`config.mk`:
```
export PLATFORM = ihp-sg13g2
export DESIGN_NAME = level_pump_controller_flat
export DESIGN_NICKNAME = d
export VERILOG_FILES = /design/src/rtl/level_pump_controller_if.sv /design/src/rtl/level_pump_controller.sv /design/src/flat_wrapper.sv
export SDC_FILE = /design/constraint.sdc
export NUM_CORES = 1
export LEC_CHECK = 0
export ABC_AREA = 0
export BUFFER_PORTS_ARGS = -buffer_cell sg13g2_buf_2
export CELL_PAD_IN_SITES_DETAIL_PLACEMENT = 0
export CELL_PAD_IN_SITES_GLOBAL_PLACEMENT = 1
export CORE_MARGIN = 20
export CORE_UTILIZATION = 27
export DETAILED_ROUTE_END_ITERATION = 16
export GPL_TIMING_DRIVEN = 0
export PLACE_DENSITY_LB_ADDON = 0.12
export SETUP_SLACK_MARGIN = 0.2
export SLEW_MARGIN = 25
export SYNTH_ARGS = -nofsm -noshare
export SYNTH_HDL_FRONTEND = slang
export SYNTH_SLANG_ARGS = --single-unit
```
`constraint.sdc`:
```
create_clock -name clk_100MHz -period 1.7 [get_ports clk_100MHz]
set_input_delay 0.17 -clock clk_100MHz [delete_from_list [all_inputs] [get_ports clk_100MHz]]
set_output_delay 0.17 -clock clk_100MHz [all_outputs]
set_load 0.02 [all_outputs]
```
`src/rtl/level_pump_controller_if.sv`:
```
// Signal bundle between the level supervisor and its sensor/pump/display neighbours.
// The controller connects through the slave modport; the surrounding logic uses master.
interface level_pump_controller_if;
    logic [7:0] level_pct;
    logic       level_error;
    logic       manual_stop;
    logic       fault_clear;

    logic       pump_on;
    logic       alarm_low;
    logic       alarm_high;
    logic       fault;
    logic [1:0] fault_code;
    logic [1:0] state;
    logic [7:0] filtered_level;
    logic       sample_tick;

    modport master (
        output level_pct, level_error, manual_stop, fault_clear,
        input  pump_on, alarm_low, alarm_high, fault, fault_code, state,
               filtered_level, sample_tick
    );

    modport slave (
        input  level_pct, level_error, manual_stop, fault_clear,
        output pump_on, alarm_low, alarm_high, fault, fault_code, state,
               filtered_level, sample_tick
    );
endinterface

```
`src/rtl/level_pump_controller.sv`:
```
// Liquid-level supervisor: periodic sampling, stability filter, hysteresis pump FSM
// with a run timeout and a latched fault that needs an acknowledge on a clean sensor.
//
// state   | meaning
// IDLE    | pump off, waiting for a stable level at or below the low threshold
// FILLING | pump on, run timer counts evals until high level, stop or timeout
// FAULT   | pump off, latched until fault_clear arrives with the sensor healthy
module level_pump_controller #(
    parameter int SAMPLE_DIV     = 100000,
    parameter int STABLE_SAMPLES = 4,
    parameter int ERR_SAMPLES    = 3,
    parameter int LOW_THRESH     = 25,
    parameter int HIGH_THRESH    = 88,
    parameter int PUMP_TIMEOUT   = 30000
) (
    input  logic                    clk_100MHz,
    input  logic                    reset_n,
    level_pump_controller_if.slave  bus
);

    typedef enum logic [1:0] {
        ST_IDLE    = 2'b00,
        ST_FILLING = 2'b01,
        ST_FAULT   = 2'b10
    } state_t;

    localparam int PW = (SAMPLE_DIV > 2) ? $clog2(SAMPLE_DIV) : 1;
    localparam int SW = $clog2(STABLE_SAMPLES + 1);
    localparam int EW = $clog2(ERR_SAMPLES + 1);
    localparam int RW = $clog2(PUMP_TIMEOUT + 1);

    localparam logic [PW-1:0] DIV_LAST = PW'(SAMPLE_DIV - 1);
    localparam logic [SW-1:0] STB_MAX  = SW'(STABLE_SAMPLES);
    localparam logic [EW-1:0] ERR_MAX  = EW'(ERR_SAMPLES);
    localparam logic [RW-1:0] RUN_LAST = RW'(PUMP_TIMEOUT - 1);
    localparam logic [7:0]    LOW_LVL  = 8'(LOW_THRESH);
    localparam logic [7:0]    HIGH_LVL = 8'(HIGH_THRESH);
    localparam logic [7:0]    PCT_MAX  = 8'd100;

    logic [PW-1:0] pre_cnt;
    logic [PW-1:0] pre_nxt;
    logic          tick_q;
    logic          eval_q;

    logic [EW-1:0] err_cnt;
    logic [SW-1:0] stable_cnt;
    logic [SW-1:0] stable_nxt;
    logic [7:0]    last_sample;
    logic [7:0]    filtered_q;
    logic          filtered_valid;
    logic          alarm_low_q;
    logic          alarm_high_q;
    logic          err_sample;

    state_t        state_q;
    state_t        state_nxt;
    logic [1:0]    code_q;
    logic [1:0]    code_nxt;
    logic [RW-1:0] run_cnt;
    logic [RW-1:0] run_nxt;
    logic          clr_req;
    logic          clr_seen;
    logic          fault_cond;
    logic          pump_q;
    logic          fault_q;

    // Prescaler; sample_tick is registered from the next count so it never glitches.
    always_comb begin
        pre_nxt = pre_cnt + PW'(1);
        if (pre_cnt == DIV_LAST) begin
            pre_nxt = '0;
        end
    end

    always_ff @(posedge clk_100MHz or negedge reset_n) begin
        if (!reset_n) begin
            pre_cnt <= '0;
            tick_q  <= 1'b0;
            eval_q  <= 1'b0;
        end else begin
            pre_cnt <= pre_nxt;
            tick_q  <= (pre_nxt == DIV_LAST);
            eval_q  <= tick_q;
        end
    end

    assign err_sample = bus.level_error || (bus.level_pct > PCT_MAX);

    always_comb begin
        stable_nxt = SW'(1);
        if ((bus.level_pct == last_sample) && (stable_cnt != '0)) begin
            stable_nxt = (stable_cnt == STB_MAX) ? STB_MAX : stable_cnt + SW'(1);
        end
    end

    // A new sample that completes the run is also the accepted level, so the
    // filtered value and alarms are loaded straight from the input.
    always_ff @(posedge clk_100MHz or negedge reset_n) begin
        if (!reset_n) begin
            err_cnt        <= '0;
            stable_cnt     <= '0;
            last_sample    <= '0;
            filtered_q     <= '0;
            filtered_valid <= 1'b0;
            alarm_low_q    <= 1'b0;
            alarm_high_q   <= 1'b0;
        end else if (tick_q) begin
            if (err_sample) begin
                if (err_cnt != ERR_MAX) begin
                    err_cnt <= err_cnt + EW'(1);
                end
                stable_cnt <= '0;
            end else begin
                err_cnt     <= '0;
                last_sample <= bus.level_pct;
                stable_cnt  <= stable_nxt;
                if (stable_nxt == STB_MAX) begin
                    filtered_q     <= bus.level_pct;
                    filtered_valid <= 1'b1;
                    alarm_low_q    <= (bus.level_pct <= LOW_LVL);
                    alarm_high_q   <= (bus.level_pct >= HIGH_LVL);
                end
            end
        end
    end

    // A clear pulse landing in the eval cycle itself is honoured, then dropped.
    always_ff @(posedge clk_100MHz or negedge reset_n) begin
        if (!reset_n) begin
            clr_req <= 1'b0;
        end else if (eval_q) begin
            clr_req <= 1'b0;
        end else if (bus.fault_clear) begin
            clr_req <= 1'b1;
        end
    end

    assign clr_seen   = clr_req || bus.fault_clear;
    assign fault_cond = (err_cnt == ERR_MAX);

    always_comb begin
        state_nxt = state_q;
        code_nxt  = code_q;
        run_nxt   = run_cnt;
        if (eval_q) begin
            unique case (state_q)
                ST_IDLE: begin
                    if (fault_cond) begin
                        state_nxt = ST_FAULT;
                        code_nxt  = 2'b01;
                    end else if (filtered_valid && !bus.manual_stop &&
                                 (filtered_q <= LOW_LVL)) begin
                        state_nxt = ST_FILLING;
                        run_nxt   = '0;
                    end
                end
                ST_FILLING: begin
                    if (fault_cond) begin
                        state_nxt = ST_FAULT;
                        code_nxt  = 2'b01;
                    end else if (filtered_q >= HIGH_LVL) begin
                        state_nxt = ST_IDLE;
                    end else if (bus.manual_stop) begin
                        state_nxt = ST_IDLE;
                    end else if (run_cnt == RUN_LAST) begin
                        state_nxt = ST_FAULT;
                        code_nxt  = 2'b10;
                    end else begin
                        run_nxt = run_cnt + RW'(1);
                    end
                end
                ST_FAULT: begin
                    if (!fault_cond && clr_seen && (err_cnt == '0)) begin
                        state_nxt = ST_IDLE;
                        code_nxt  = 2'b00;
                    end
                end
                default: begin
                    state_nxt = ST_IDLE;
                    code_nxt  = 2'b00;
                end
            endcase
        end
    end

    always_ff @(posedge clk_100MHz or negedge reset_n) begin
        if (!reset_n) begin
            state_q <= ST_IDLE;
            code_q  <= 2'b00;
            run_cnt <= '0;
            pump_q  <= 1'b0;
            fault_q <= 1'b0;
        end else begin
            state_q <= state_nxt;
            code_q  <= code_nxt;
            run_cnt <= run_nxt;
            pump_q  <= (state_nxt == ST_FILLING);
            fault_q <= (state_nxt == ST_FAULT);
        end
    end

    assign bus.pump_on        = pump_q;
    assign bus.alarm_low      = alarm_low_q;
    assign bus.alarm_high     = alarm_high_q;
    assign bus.fault          = fault_q;
    assign bus.fault_code     = code_q;
    assign bus.state          = state_q;
    assign bus.filtered_level = filtered_q;
    assign bus.sample_tick    = tick_q;

endmodule

```
`src/flat_wrapper.sv`:
```
// flat-port wrapper written by rule: the top's interface ports become plain ports
module level_pump_controller_flat 
#(
    parameter int SAMPLE_DIV     = 100000,
    parameter int STABLE_SAMPLES = 4,
    parameter int ERR_SAMPLES    = 3,
    parameter int LOW_THRESH     = 25,
    parameter int HIGH_THRESH    = 88,
    parameter int PUMP_TIMEOUT   = 30000
)
  (clk_100MHz, reset_n, bus_level_pct, bus_level_error, bus_manual_stop, bus_fault_clear, bus_pump_on, bus_alarm_low, bus_alarm_high, bus_fault, bus_fault_code, bus_state, bus_filtered_level, bus_sample_tick);
  level_pump_controller_if bus_i ();
  input  logic clk_100MHz;
  input  logic reset_n;
  input wire logic [$bits(bus_i.level_pct)-1:0] bus_level_pct;
  input wire logic [$bits(bus_i.level_error)-1:0] bus_level_error;
  input wire logic [$bits(bus_i.manual_stop)-1:0] bus_manual_stop;
  input wire logic [$bits(bus_i.fault_clear)-1:0] bus_fault_clear;
  output wire logic [$bits(bus_i.pump_on)-1:0] bus_pump_on;
  output wire logic [$bits(bus_i.alarm_low)-1:0] bus_alarm_low;
  output wire logic [$bits(bus_i.alarm_high)-1:0] bus_alarm_high;
  output wire logic [$bits(bus_i.fault)-1:0] bus_fault;
  output wire logic [$bits(bus_i.fault_code)-1:0] bus_fault_code;
  output wire logic [$bits(bus_i.state)-1:0] bus_state;
  output wire logic [$bits(bus_i.filtered_level)-1:0] bus_filtered_level;
  output wire logic [$bits(bus_i.sample_tick)-1:0] bus_sample_tick;
  assign bus_i.level_pct = bus_level_pct;
  assign bus_i.level_error = bus_level_error;
  assign bus_i.manual_stop = bus_manual_stop;
  assign bus_i.fault_clear = bus_fault_clear;
  assign bus_pump_on = bus_i.pump_on;
  assign bus_alarm_low = bus_i.alarm_low;
  assign bus_alarm_high = bus_i.alarm_high;
  assign bus_fault = bus_i.fault;
  assign bus_fault_code = bus_i.fault_code;
  assign bus_state = bus_i.state;
  assign bus_filtered_level = bus_i.filtered_level;
  assign bus_sample_tick = bus_i.sample_tick;
  level_pump_controller #(.SAMPLE_DIV(SAMPLE_DIV), .STABLE_SAMPLES(STABLE_SAMPLES), .ERR_SAMPLES(ERR_SAMPLES), .LOW_THRESH(LOW_THRESH), .HIGH_THRESH(HIGH_THRESH), .PUMP_TIMEOUT(PUMP_TIMEOUT)) u_core (.clk_100MHz(clk_100MHz), .reset_n(reset_n), .bus(bus_i));
endmodule
```
==> qor.txt, run 1 <==
Worst setup SP type: register
Setup ws final: 283.2 ps
Failing checks: fanout limit
Register area share after synthesis: 52.19%
Wire per inst: 28.77 µm
Crit path DAT: 1590 ps
GRT Total Usage: 4.958%
CP Max Fanout: 8
Main combinational cell family by area after synthesis: simple AND/OR/NAND/NOR gates
Critical Path RT: 1870 ps
Clk Latency, worst-skew pair: 300 ps
Clock Path Buffers: 2
Inserted Clock Buffers: 17
LEAKAGE: 960.6 nW
RePlAce Congestion: 0.4638
Synth area leader: dfrbpq_1
Vias per inst: 6.264
Ports: 30
Complex-gate fraction of the synthesized area: 9.063%
Core area: 22080 µm²
Final Instance Area: 7428 µm²
Xor and xnor area share after synthesis: 5.472%
Synth cell types: 32
Final Critical Period: 1417 ps
Wl on Metal2: 7.211 mm
Post-synthesis mux area share: 4.758%
Largest net degree at the start of global routing: 17
Metal4 wire len: 190 µm
Worst Setup End Kind: register
Setup CP Type: reg -> reg
Cells after Synth: 355
Final setup fails: 0
Power, Total: 4.100 mW
Pwr dens: 552.0 nW/µm²
First-pass GRT wire length: 19.88 mm
Tapcell count: 0
Util after Layout: 33.65%
Total die area: 36230 µm²
Final #Nets: 440
Metal3 wire len: 5.255 mm
Area Growth Syn to Fin: 21.74%
Overall die height: 190.3 µm
DR vias: 2756
Buf/Inv on CP: 3
Max-fanout violation count: 1
DP Area: 6488 µm²
Min-delay src: bus_level_pct[5]
Final Non-Filler Cells: 440
Run status: complete, but fails checks
Number of global-route vias before repair: 2915
Synth warn: 1
Synth Cell Area: 6102 µm²
Inst Count DP: 401
DP Worst Slack: -15.90 ps
Rel. slew slack: 82.25%
Cell Chain, Critical Path: a21o_1, a21oi_1, and4_1, buf_4, buf_4, buf_4, nand3_1, a22oi_1
RSZ-0062 raised after global routing: no
Post-DP HPWL: 9.315 mm
Post-route antenna net violation count: 0
Simple-Gate Fraction of Synth Area: 24.44%
Clock sinks: 65
CP max stage cell: dfrbpq_1
RR Startpoint: u_core.bus.filtered_level[5]$_DFFE_PN0P_
Worst vdd ir: 10250 µV
Synthesis-stage register bit count: 65
Hold_ws: 100.3 ps
Share of layout cells above drive strength 1: 15.91%
FMAX: 705.8 MHz
Slew Limit Fails: 0
Setup_tns: 0 ps
Number of DRC markers in iteration 0: 131
Crit path launch: u_core.bus.filtered_level[5]$_DFFE_PN0P_
CTS H-tree depth: 4
Worst-Margin Slew: 445.1 ps
Hold Violations, Final: 0
Syn Nets: 368
DR pass1 iterations: 4
Total Routed Length: 12.66 mm
Initial antenna violation count: 0
Max cap viols: 0
CP max stage delay: 210 ps
Starting density of the core: 27.64%
Syn Area/Cell: 17.19 µm²
Gr ovfl total: 0
Fin Clk Skew: 6.785 ps
# DRC: 0
Top-area cell type share of the netlist area: 52.19%
Largest cells by area after synthesis: dfrbpq_1 52%, mux2_1 4.8%, xnor2_1 4.3%
Root Buffer: buf_8
Die width: 190.3 µm
IO buf count: 29
Row count: 39
Clk slew on worst S/H paths: 30 ps
Number of inserted diodes: 0
Number of fill cells in the layout: 1442
Cell mode on critical path: buf_4
Cts hold-fix bufs: 0
CTS tree: done
Final period utilization: 83.34%
Worst min path class: in -> reg
CP top delay family: compound AO/OA/AOI/OAI gates
[sequential cells by signal, indices dropped and copies added, names as in the netlist]
name,count
u_core.bus.alarm_high,1
u_core.bus.alarm_low,1
u_core.bus.fault,1
u_core.bus.fault_code,2
u_core.bus.filtered_level,8
u_core.bus.pump_on,1
u_core.bus.sample_tick,1
u_core.bus.state,2
u_core.clr_req,1
u_core.err_cnt,2
u_core.eval_q,1
u_core.filtered_valid,1
u_core.last_sample,8
u_core.pre_cnt,17
u_core.run_cnt,15
u_core.stable_cnt,3
[cell usage after synthesis]
master / count
nor3_2: 1
buf_2: 2
nand2b_1: 10
a21o_1: 3
nor2b_2: 1
a221oi_1: 4
nand4_1: 15
nand3b_1: 4
and2_1: 6
o21ai_1: 16
and3_1: 7
nand2_2: 1
mux2_1: 16
nor3_1: 7
and3_2: 1
nor4_2: 1
or4_1: 1
nand3_1: 23
and4_1: 4
nor2_1: 23
buf_1: 2
nor4_1: 10
nor2b_1: 7
dfrbpq_1: 65
a21oi_1: 20
xor2_1: 5
nand2_1: 28
a22oi_1: 12
or2_1: 9
buf_4: 4
inv_1: 29
xnor2_1: 18
[report_power, final]
group          internal (mW)  switching (mW)
sequential              1.99         0.00478
combinational         0.0257          0.0466
clock                   1.43           0.596
total                   3.45           0.648
[metal layers]
layer / track usage, % / share of wire, % / up-vias
Metal5: 0 / 0 / -
Metal3: 7.518 / 42 / 40
Metal2: 12.94 / 57 / 1262
Metal4: 0 / 1.5 / 0
Metal1: - / - / 1454
[placed cells by master (no fill, tap or decap), types with 2 or more instances in the layout]
| cell | instances |
|---|---|
| buf_1 | 19 |
| nand4_1 | 15 |
| dfrbpq_2 | 2 |
| and3_1 | 7 |
| nor4_1 | 10 |
| nand3b_1 | 4 |
| buf_4 | 7 |
| and2_1 | 6 |
| inv_1 | 44 |
| buf_2 | 35 |
| nand3_1 | 23 |
| o21ai_1 | 16 |
| buf_16 | 16 |
| nor2b_1 | 7 |
| a22oi_1 | 12 |
| nor2_1 | 22 |
| nand2_1 | 28 |
| xnor2_1 | 18 |
| nor3_1 | 4 |
| nand2b_1 | 10 |
| nor3_2 | 4 |
| a21o_1 | 3 |
| a221oi_1 | 4 |
| dfrbpq_1 | 63 |
| xor2_1 | 5 |
| mux2_1 | 16 |
| and4_1 | 4 |
| or2_1 | 9 |
| a21oi_1 | 20 |
[final timing paths]
kind	endpoint	slack (ps)	cells past startpoint
worst max-delay path	u_core.run_cnt[11]$_DFFE_PN0P_	280	8
worst min register to register	u_core.eval_q$_DFF_PN0_	270	0
min in group asynchronous	u_core.pre_cnt[8]$_DFF_PN0_	230	2
max in group asynchronous	u_core.bus.sample_tick$_DFF_PN0_	900	4
worst max register to register	u_core.run_cnt[11]$_DFFE_PN0P_	280	8
worst min-delay path	u_core.last_sample[5]$_DFFE_PN0P_	100	3
[tightest hold or removal path: stages]
cell     delay [ps]
buf_2            90
inv_1            40
a21oi_1          50
[layout make-up]
class,instances,area (µm²),area share (%)
sequential,65,3188,42.92
inverter,29,157.9,2.125
timing repair buffer,53,464.5,6.253
multi-input combinational,253,2694,36.27
buffer,8,92.53,1.246
clock inverter,15,81.65,1.099
clock buffer,17,749.3,10.09
[cells by family after synthesis]
logic type / count (synthesis)
AND/OR/NAND/NOR: 159
flip-flops: 65
XOR/XNOR: 23
buffers and inverters: 37
multiplexers: 16
AO/OA/AOI/OAI: 55
[timing repair]
item | 4_1_cts | 5_1_grt
pin swaps | 0 | 0
resized for setup | 9 | 6
setup buffers | 1 | 6
setup endpoints to repair | 24 | 24
Note: power is estimated with default switching activity, not from simulation.
==> run 2: changes to the inputs <==
- clock period: 1.7 -> 1.1 ns (I/O delays scaled with it)
==> qor.txt, run 2 (synthesis gave the netlist of run 1 again) <==
Worst vdd ir: 12000 µV (+17%)
Setup ws final: -99.12 ps (-382.3 ps)
Final period utilization: 109.0% (+26 points)
Slew Limit Fails: 0 (unchanged)
Number of global-route vias before repair: 3173 (+8.9%)
Setup CP Type: reg -> reg
Largest net degree at the start of global routing: 17 (unchanged)
Most common cell after layout, fill and taps aside: buf_1
Pwr dens: 712.5 nW/µm² (+29%)
Metal4 wire len: 110 µm (-42%)
Hold_ws: 48.59 ps (-51.70 ps)
Wl on Metal2: 8.396 mm (+16%)
CP max stage cell: dfrbpq_1
Largest regs: u_core.pre_cnt: 17 flops, u_core.run_cnt: 15 flops
Ports: 30 (unchanged)
DR pass1 iterations: 4 (unchanged)
Max cap viols: 0 (unchanged)
Cts hold-fix bufs: 0 (unchanged)
GRT Total Usage: 5.350% (+0.39 points)
Starting density of the core: 27.64% (unchanged)
Final Critical Period: 1199 ps (-217.7 ps)
Run status: complete, but fails checks
Post-route antenna net violation count: 0 (unchanged)
LEAKAGE: 885.3 nW (-7.8%)
Number of fill cells in the layout: 1410 (-2.2%)
Critical Path RT: 1270 ps (-600 ps)
CTS H-tree depth: 4 (unchanged)
Clock sinks: 65 (unchanged)
Core area: 22080 µm² (unchanged)
Inst Count DP: 400 (-0.25%)
Largest Register: u_core.pre_cnt
Worst setup SP type: register
Setup_tns: -1138 ps (-1138 ps)
Vias per inst: 5.662 (-9.6%)
Inserted Clock Buffers: 17 (unchanged)
FMAX: 833.9 MHz (+18%)
Row count: 39 (unchanged)
Cell Chain, Critical Path: or2_1, nor4_2, a21o_1, a21oi_2, buf_8, buf_16, a22oi_1
Tapcell count: 0 (unchanged)
Max-fanout violation count: 1 (unchanged)
Rel. slew slack: 89.97% (+7.7 points)
Area of the multi-input gates: 2872 µm² (+6.6%)
Crit path DAT: 1360 ps (-230 ps)
Total Routed Length: 13.98 mm (+10%)
Number of inserted diodes: 0 (unchanged)
Fin Clk Skew: 3.805 ps (-2.980 ps)
RSZ-0062 raised after global routing: yes
Sequential standard cell area: 3226 µm² (+1.2%)
First-pass GRT wire length: 21.68 mm (+9.1%)
Crit path launch: u_core.run_cnt[11]$_DFFE_PN0P_
Final Instance Area: 8896 µm² (+20%)
Final #Nets: 538 (+22%)
CP max stage delay: 240 ps (+30 ps)
Failing checks: fanout limit, setup timing
DR vias: 3046 (+11%)
CTS tree: done
Hold Violations, Final: 0 (unchanged)
Clk slew on worst S/H paths: 30 ps (about the same)
Most frequent cells in the layout: 79 x buf_1, 49 x buf_2, 43 x inv_1
Worst Setup End Kind: register
Number of DRC markers in iteration 0: 200 (+53%)
Worst-Margin Slew: 251.4 ps (-193.6 ps)
Worst min path class: in -> reg
DP Area: 6661 µm² (+2.7%)
Gr ovfl total: 0 (unchanged)
RePlAce Congestion: 0.4617 (-0.45%)
Post-DP HPWL: 9.347 mm (+0.35%)
Initial antenna violation count: 0 (unchanged)
Final Non-Filler Cells: 538 (+22%)
Share of layout cells above drive strength 1: 29.74% (+14 points)
Final setup fails: 24 (+24)
Total die area: 36230 µm² (unchanged)
IO buf count: 29 (unchanged)
Max FFs per register: 17 (unchanged)
Root Buffer: buf_8
Overall die height: 190.3 µm (unchanged)
Die width: 190.3 µm (unchanged)
RR Startpoint: u_core.run_cnt[11]$_DFFE_PN0P_
Area Growth Syn to Fin: 45.79%
Clk Latency, worst-skew pair: 290 ps (about the same)
Wire per inst: 25.99 µm (-9.7%)
Metal3 wire len: 5.474 mm (+4.2%)
CP Max Fanout: 8 (unchanged)
Min-delay src: bus_level_pct[0]
Clock Path Buffers: 2 (unchanged)
# DRC: 0 (unchanged)
-- run 2: path summary, 6_finish.rpt --
path	endpoint	slack [ps]	cells past startpoint
max	u_core.run_cnt[5]$_DFFE_PN0P_	-100	7
min	u_core.bus.filtered_level[0]$_DFFE_PN0P_	50	2
max reg2reg	u_core.run_cnt[5]$_DFFE_PN0P_	-100	7
min reg2reg	u_core.bus.filtered_level[7]$_DFFE_PN0P_	280	1
max in group asynchronous	u_core.bus.pump_on$_DFF_PN0_	320	4
min in group asynchronous	u_core.stable_cnt[2]$_DFFE_PN0P_	370	3
-- run 2: layout make-up --
class / instances / area share (%)
Clock inverter: 15 / 0.9178
Buffer: 8 / 2.040
Inverter: 29 / 1.836
Timing Repair Buffer: 151 / 18.23
Multi-Input combinational cell: 253 / 32.29
Clock buffer: 17 / 8.423
Sequential cell: 65 / 36.26
-- run 2: layer usage --
layer | vias up | part of all wire [%] | global-route usage (%)
Metal1 | 1655 | - | -
Metal5 | - | 0 | 0
Metal4 | 0 | 0.79 | 0.03711
Metal3 | 36 | 39 | 7.766
Metal2 | 1355 | 60 | 14.37
-- run 2: stage by stage --
step	utilization (%)	setup slack, ps	total power [mW]
2_1_floorplan	-	19.17	3.155
3_3_place_gp	29.64	-202.3	3.225
3_5_place_dp	30.17	-453.5	3.233
4_1_cts	38.79	-82.73	6.404
5_1_grt	40.29	-191.1	6.529
6_report	40.29	-99.12	6.338
-- run 2: critical path, delay by kind of cell (launching register included) --
kind / cells / cell delay, ps
AOI/OAI and AO/OA: 3 / 350
DFF: 1 / 240
buffers and inverters: 2 / 180
and+or+nand+nor: 2 / 310
-- run 2: repair_timing --
item                       CTS  global route
resized for setup           69            33
pin swaps                   45            32
setup buffers               85            21
setup endpoints to repair   57            60
-- run 2: power breakdown --
part	internal, mW	total, mW	switching [mW]
sequential	3.09	3.10	0.00750
combinational	0.0427	0.119	0.0763
clock	2.21	3.12	0.909
total	5.34	6.34	0.993
==> run 3: changes to the inputs <==
- PLACE_DENSITY: not set -> 0.63
- PLACE_DENSITY_LB_ADDON: 0.12 -> not set
==> qor.txt, run 3 (synthesis gave the netlist of run 1 again) <==
Run status: complete, but fails checks
Failing checks: fanout limit, setup timing
Max-fanout violation count: 1 (unchanged)
Largest net degree at the start of global routing: 17 (unchanged)
Clock power frac: 49.3% (about the same)
CP Max Fanout: 2 (-6)
RR Startpoint: u_core.bus.sample_tick$_DFF_PN0_
DR vias: 3145 (+3.3%)
Most frequent cells in the layout: 81 x buf_1, 50 x buf_2, 43 x inv_1
Worst Setup End Kind: register
Final Critical Period: 1158 ps (-41.05 ps)
Pint: 5.347 mW (about the same)
Fin Clk Skew: 7.649 ps (+3.845 ps)
Tapcell count: 0 (unchanged)
Final period utilization: 105.3% (-3.7 points)
Post-DP HPWL: 8.786 mm (-6.0%)
Clk Latency, worst-skew pair: 290 ps (about the same)
Area of the multi-input gates: 2890 µm² (+0.63%)
Number of global-route vias before repair: 3147 (-0.82%)
Max cap viols: 0 (unchanged)
WHS Endpoint: u_core.bus.filtered_level[0]$_DFFE_PN0P_
Worst-Margin Slew: 260.5 ps (+9.014 ps)
Util after Layout: 40.52% (+0.23 points)
Crit path DAT: 1330 ps (-30 ps)
Switching Fraction: 15.72% (+0.051 points)
Most common cell after layout, fill and taps aside: buf_1
Critical Path RT: 1270 ps (about the same)
Total Routed Length: 13.82 mm (-1.1%)
First-pass GRT wire length: 21.07 mm (-2.8%)
Total die area: 36230 µm² (unchanged)
Starting density of the core: 27.64% (unchanged)
Slew Limit Fails: 0 (unchanged)
FF-to-FF End: u_core.last_sample[5]$_DFFE_PN0P_
Final setup fails: 27 (+13%)
Overall die height: 190.3 µm (unchanged)
Setup_tns: -615.5 ps (+522.7 ps)
Ports: 30 (unchanged)
DP Worst Slack: -417.5 ps (+35.99 ps)
LEAKAGE: 894.1 nW (+1.0%)
Area Growth Syn to Fin: 46.63%
Clock sinks: 65 (unchanged)
Number of fill cells in the layout: 1365 (-3.2%)
R2r setup slk: -60 ps (+40 ps)
Gr ovfl total: 0 (unchanged)
Core area: 22080 µm² (unchanged)
Inserted Clock Buffers: 17 (unchanged)
Hold Violations, Final: 0 (unchanged)
Min-delay src: bus_level_pct[0]
RePlAce Congestion: 0.4660 (+0.93%)
Post-route antenna net violation count: 0 (unchanged)
Worst setup SP type: register
CTS H-tree depth: 4 (unchanged)
# DRC: 0 (unchanged)
Worst-case reg-to-reg path depth: 12 (+5)
Rel. slew slack: 89.61% (-0.36 points)
Power, Total: 6.346 mW (+0.12%)
Sequential Power Share: 48.8% (about the same)
RSZ-0062 raised after global routing: yes
Share of layout cells above drive strength 1: 31.85% (+2.1 points)
Final #Nets: 540 (+0.37%)
Max FFs per register: 17 (unchanged)
Clock Path Buffers: 2 (unchanged)
Root Buffer: buf_8
Setup CP Type: reg -> reg
Clk slew on worst S/H paths: 30 ps (about the same)
Worst min path class: in -> reg
IO buf count: 29 (unchanged)
Combinational cell fraction of total power: 1.9% (about the same)
DR pass1 iterations: 5 (+1)
GRT Total Usage: 5.142% (-0.21 points)
Largest regs: u_core.pre_cnt: 17 flops, u_core.run_cnt: 15 flops
Die width: 190.3 µm (unchanged)
Wire per inst: 25.59 µm (-1.5%)
Switching power: 997.6 µW (+0.45%)
Number of DRC markers in iteration 0: 168 (-16%)
Hold path depth: 2 (unchanged)
Pwr dens: 709.3 nW/µm² (-0.45%)
CTS tree: done
Largest Register: u_core.pre_cnt
Vias per inst: 5.824 (+2.9%)
FMAX: 863.5 MHz (+3.5%)
Worst vdd ir: 12490 µV (+4.1%)
Sequential standard cell area: 3241 µm² (+0.45%)
Initial antenna violation count: 0 (unchanged)
Row count: 39 (unchanged)
Number of inserted diodes: 0 (unchanged)
Setup ws final: -58.07 ps (+41.05 ps)
[run 3: final cells by class]
| cell class | instances | share of cell area, % |
|---|---|---|
| sequential | 65 | 36.22 |
| buffer | 8 | 1.866 |
| inverter | 29 | 1.825 |
| clock inverter | 15 | 0.9126 |
| timing repair buffer | 153 | 18.50 |
| clock buffer | 17 | 8.376 |
| multi-input combinational | 253 | 32.31 |
[run 3: power groups by stage]
stage	logic [mW]	registers [mW]	clock network, mW
5_1_grt	0.135	3.10	3.29
6_report	0.121	3.10	3.13
3_5_place_dp	0.115	3.12	0
2_1_floorplan	0.0376	3.12	0
4_1_cts	0.119	3.10	3.18
3_3_place_gp	0.101	3.12	0
[run 3: worst max-delay path, cell delays in order (launching register included)]
cell	delay (ps)
dfrbpq_2	200
inv_4	30
nor3_2	70
buf_1	80
buf_1	70
buf_1	70
buf_1	70
buf_1	60
buf_1	80
buf_1	90
buf_1	70
buf_2	90
a21oi_2	50
[run 3: per-layer routing]
metal / vias up / wire length, µm / global-route usage [%]
Metal1: 1656 / - / -
Metal2: 1422 / 7954 / 13.61
Metal3: 67 / 5562 / 7.652
Metal4: 0 / 304 / 0
Metal5: - / 0 / 0
[run 3: worst max-delay path by stage]
stage / from / to / slack (ps) / depth (start not counted)
6_report: u_core.bus.sample_tick$_DFF_PN0_ / u_core.last_sample[5]$_DFFE_PN0P_ / -60 / 12
5_1_grt: u_core.run_cnt[0]$_DFFE_PN0P_ / u_core.bus.state[0]$_DFF_PN0_ / -130 / 8
4_1_cts: u_core.run_cnt[0]$_DFFE_PN0P_ / u_core.run_cnt[5]$_DFFE_PN0P_ / -20 / 8
3_5_place_dp: bus_level_pct[4] / u_core.bus.filtered_level[4]$_DFFE_PN0P_ / -420 / 8
3_3_place_gp: bus_level_pct[4] / u_core.bus.filtered_level[0]$_DFFE_PN0P_ / -170 / 7
2_1_floorplan: u_core.bus.sample_tick$_DFF_PN0_ / u_core.bus.filtered_level[2]$_DFFE_PN0P_ / 20 / 6
[run 3: what timing repair did]
item                                    in CTS  in global routing
setup buffers                               82                 25
pin swaps                                   39                 38
hold buffers                                 0                  0
gates resized for setup                     67                 36
gates cloned                                 0                  0
endpoints found under the setup margin      57                 59
[run 3: through the flow]
step | instance area, µm² | instances | hold WS [ps]
2_1_floorplan | 6281 | 355 | 207.0
3_3_place_gp | 6545 | 384 | 263.6
4_1_cts | 8544 | 515 | 37.30
6_report | 8947 | 540 | 47.77
3_5_place_dp | 6668 | 401 | 268.3
5_1_grt | 8947 | 540 | 48.00
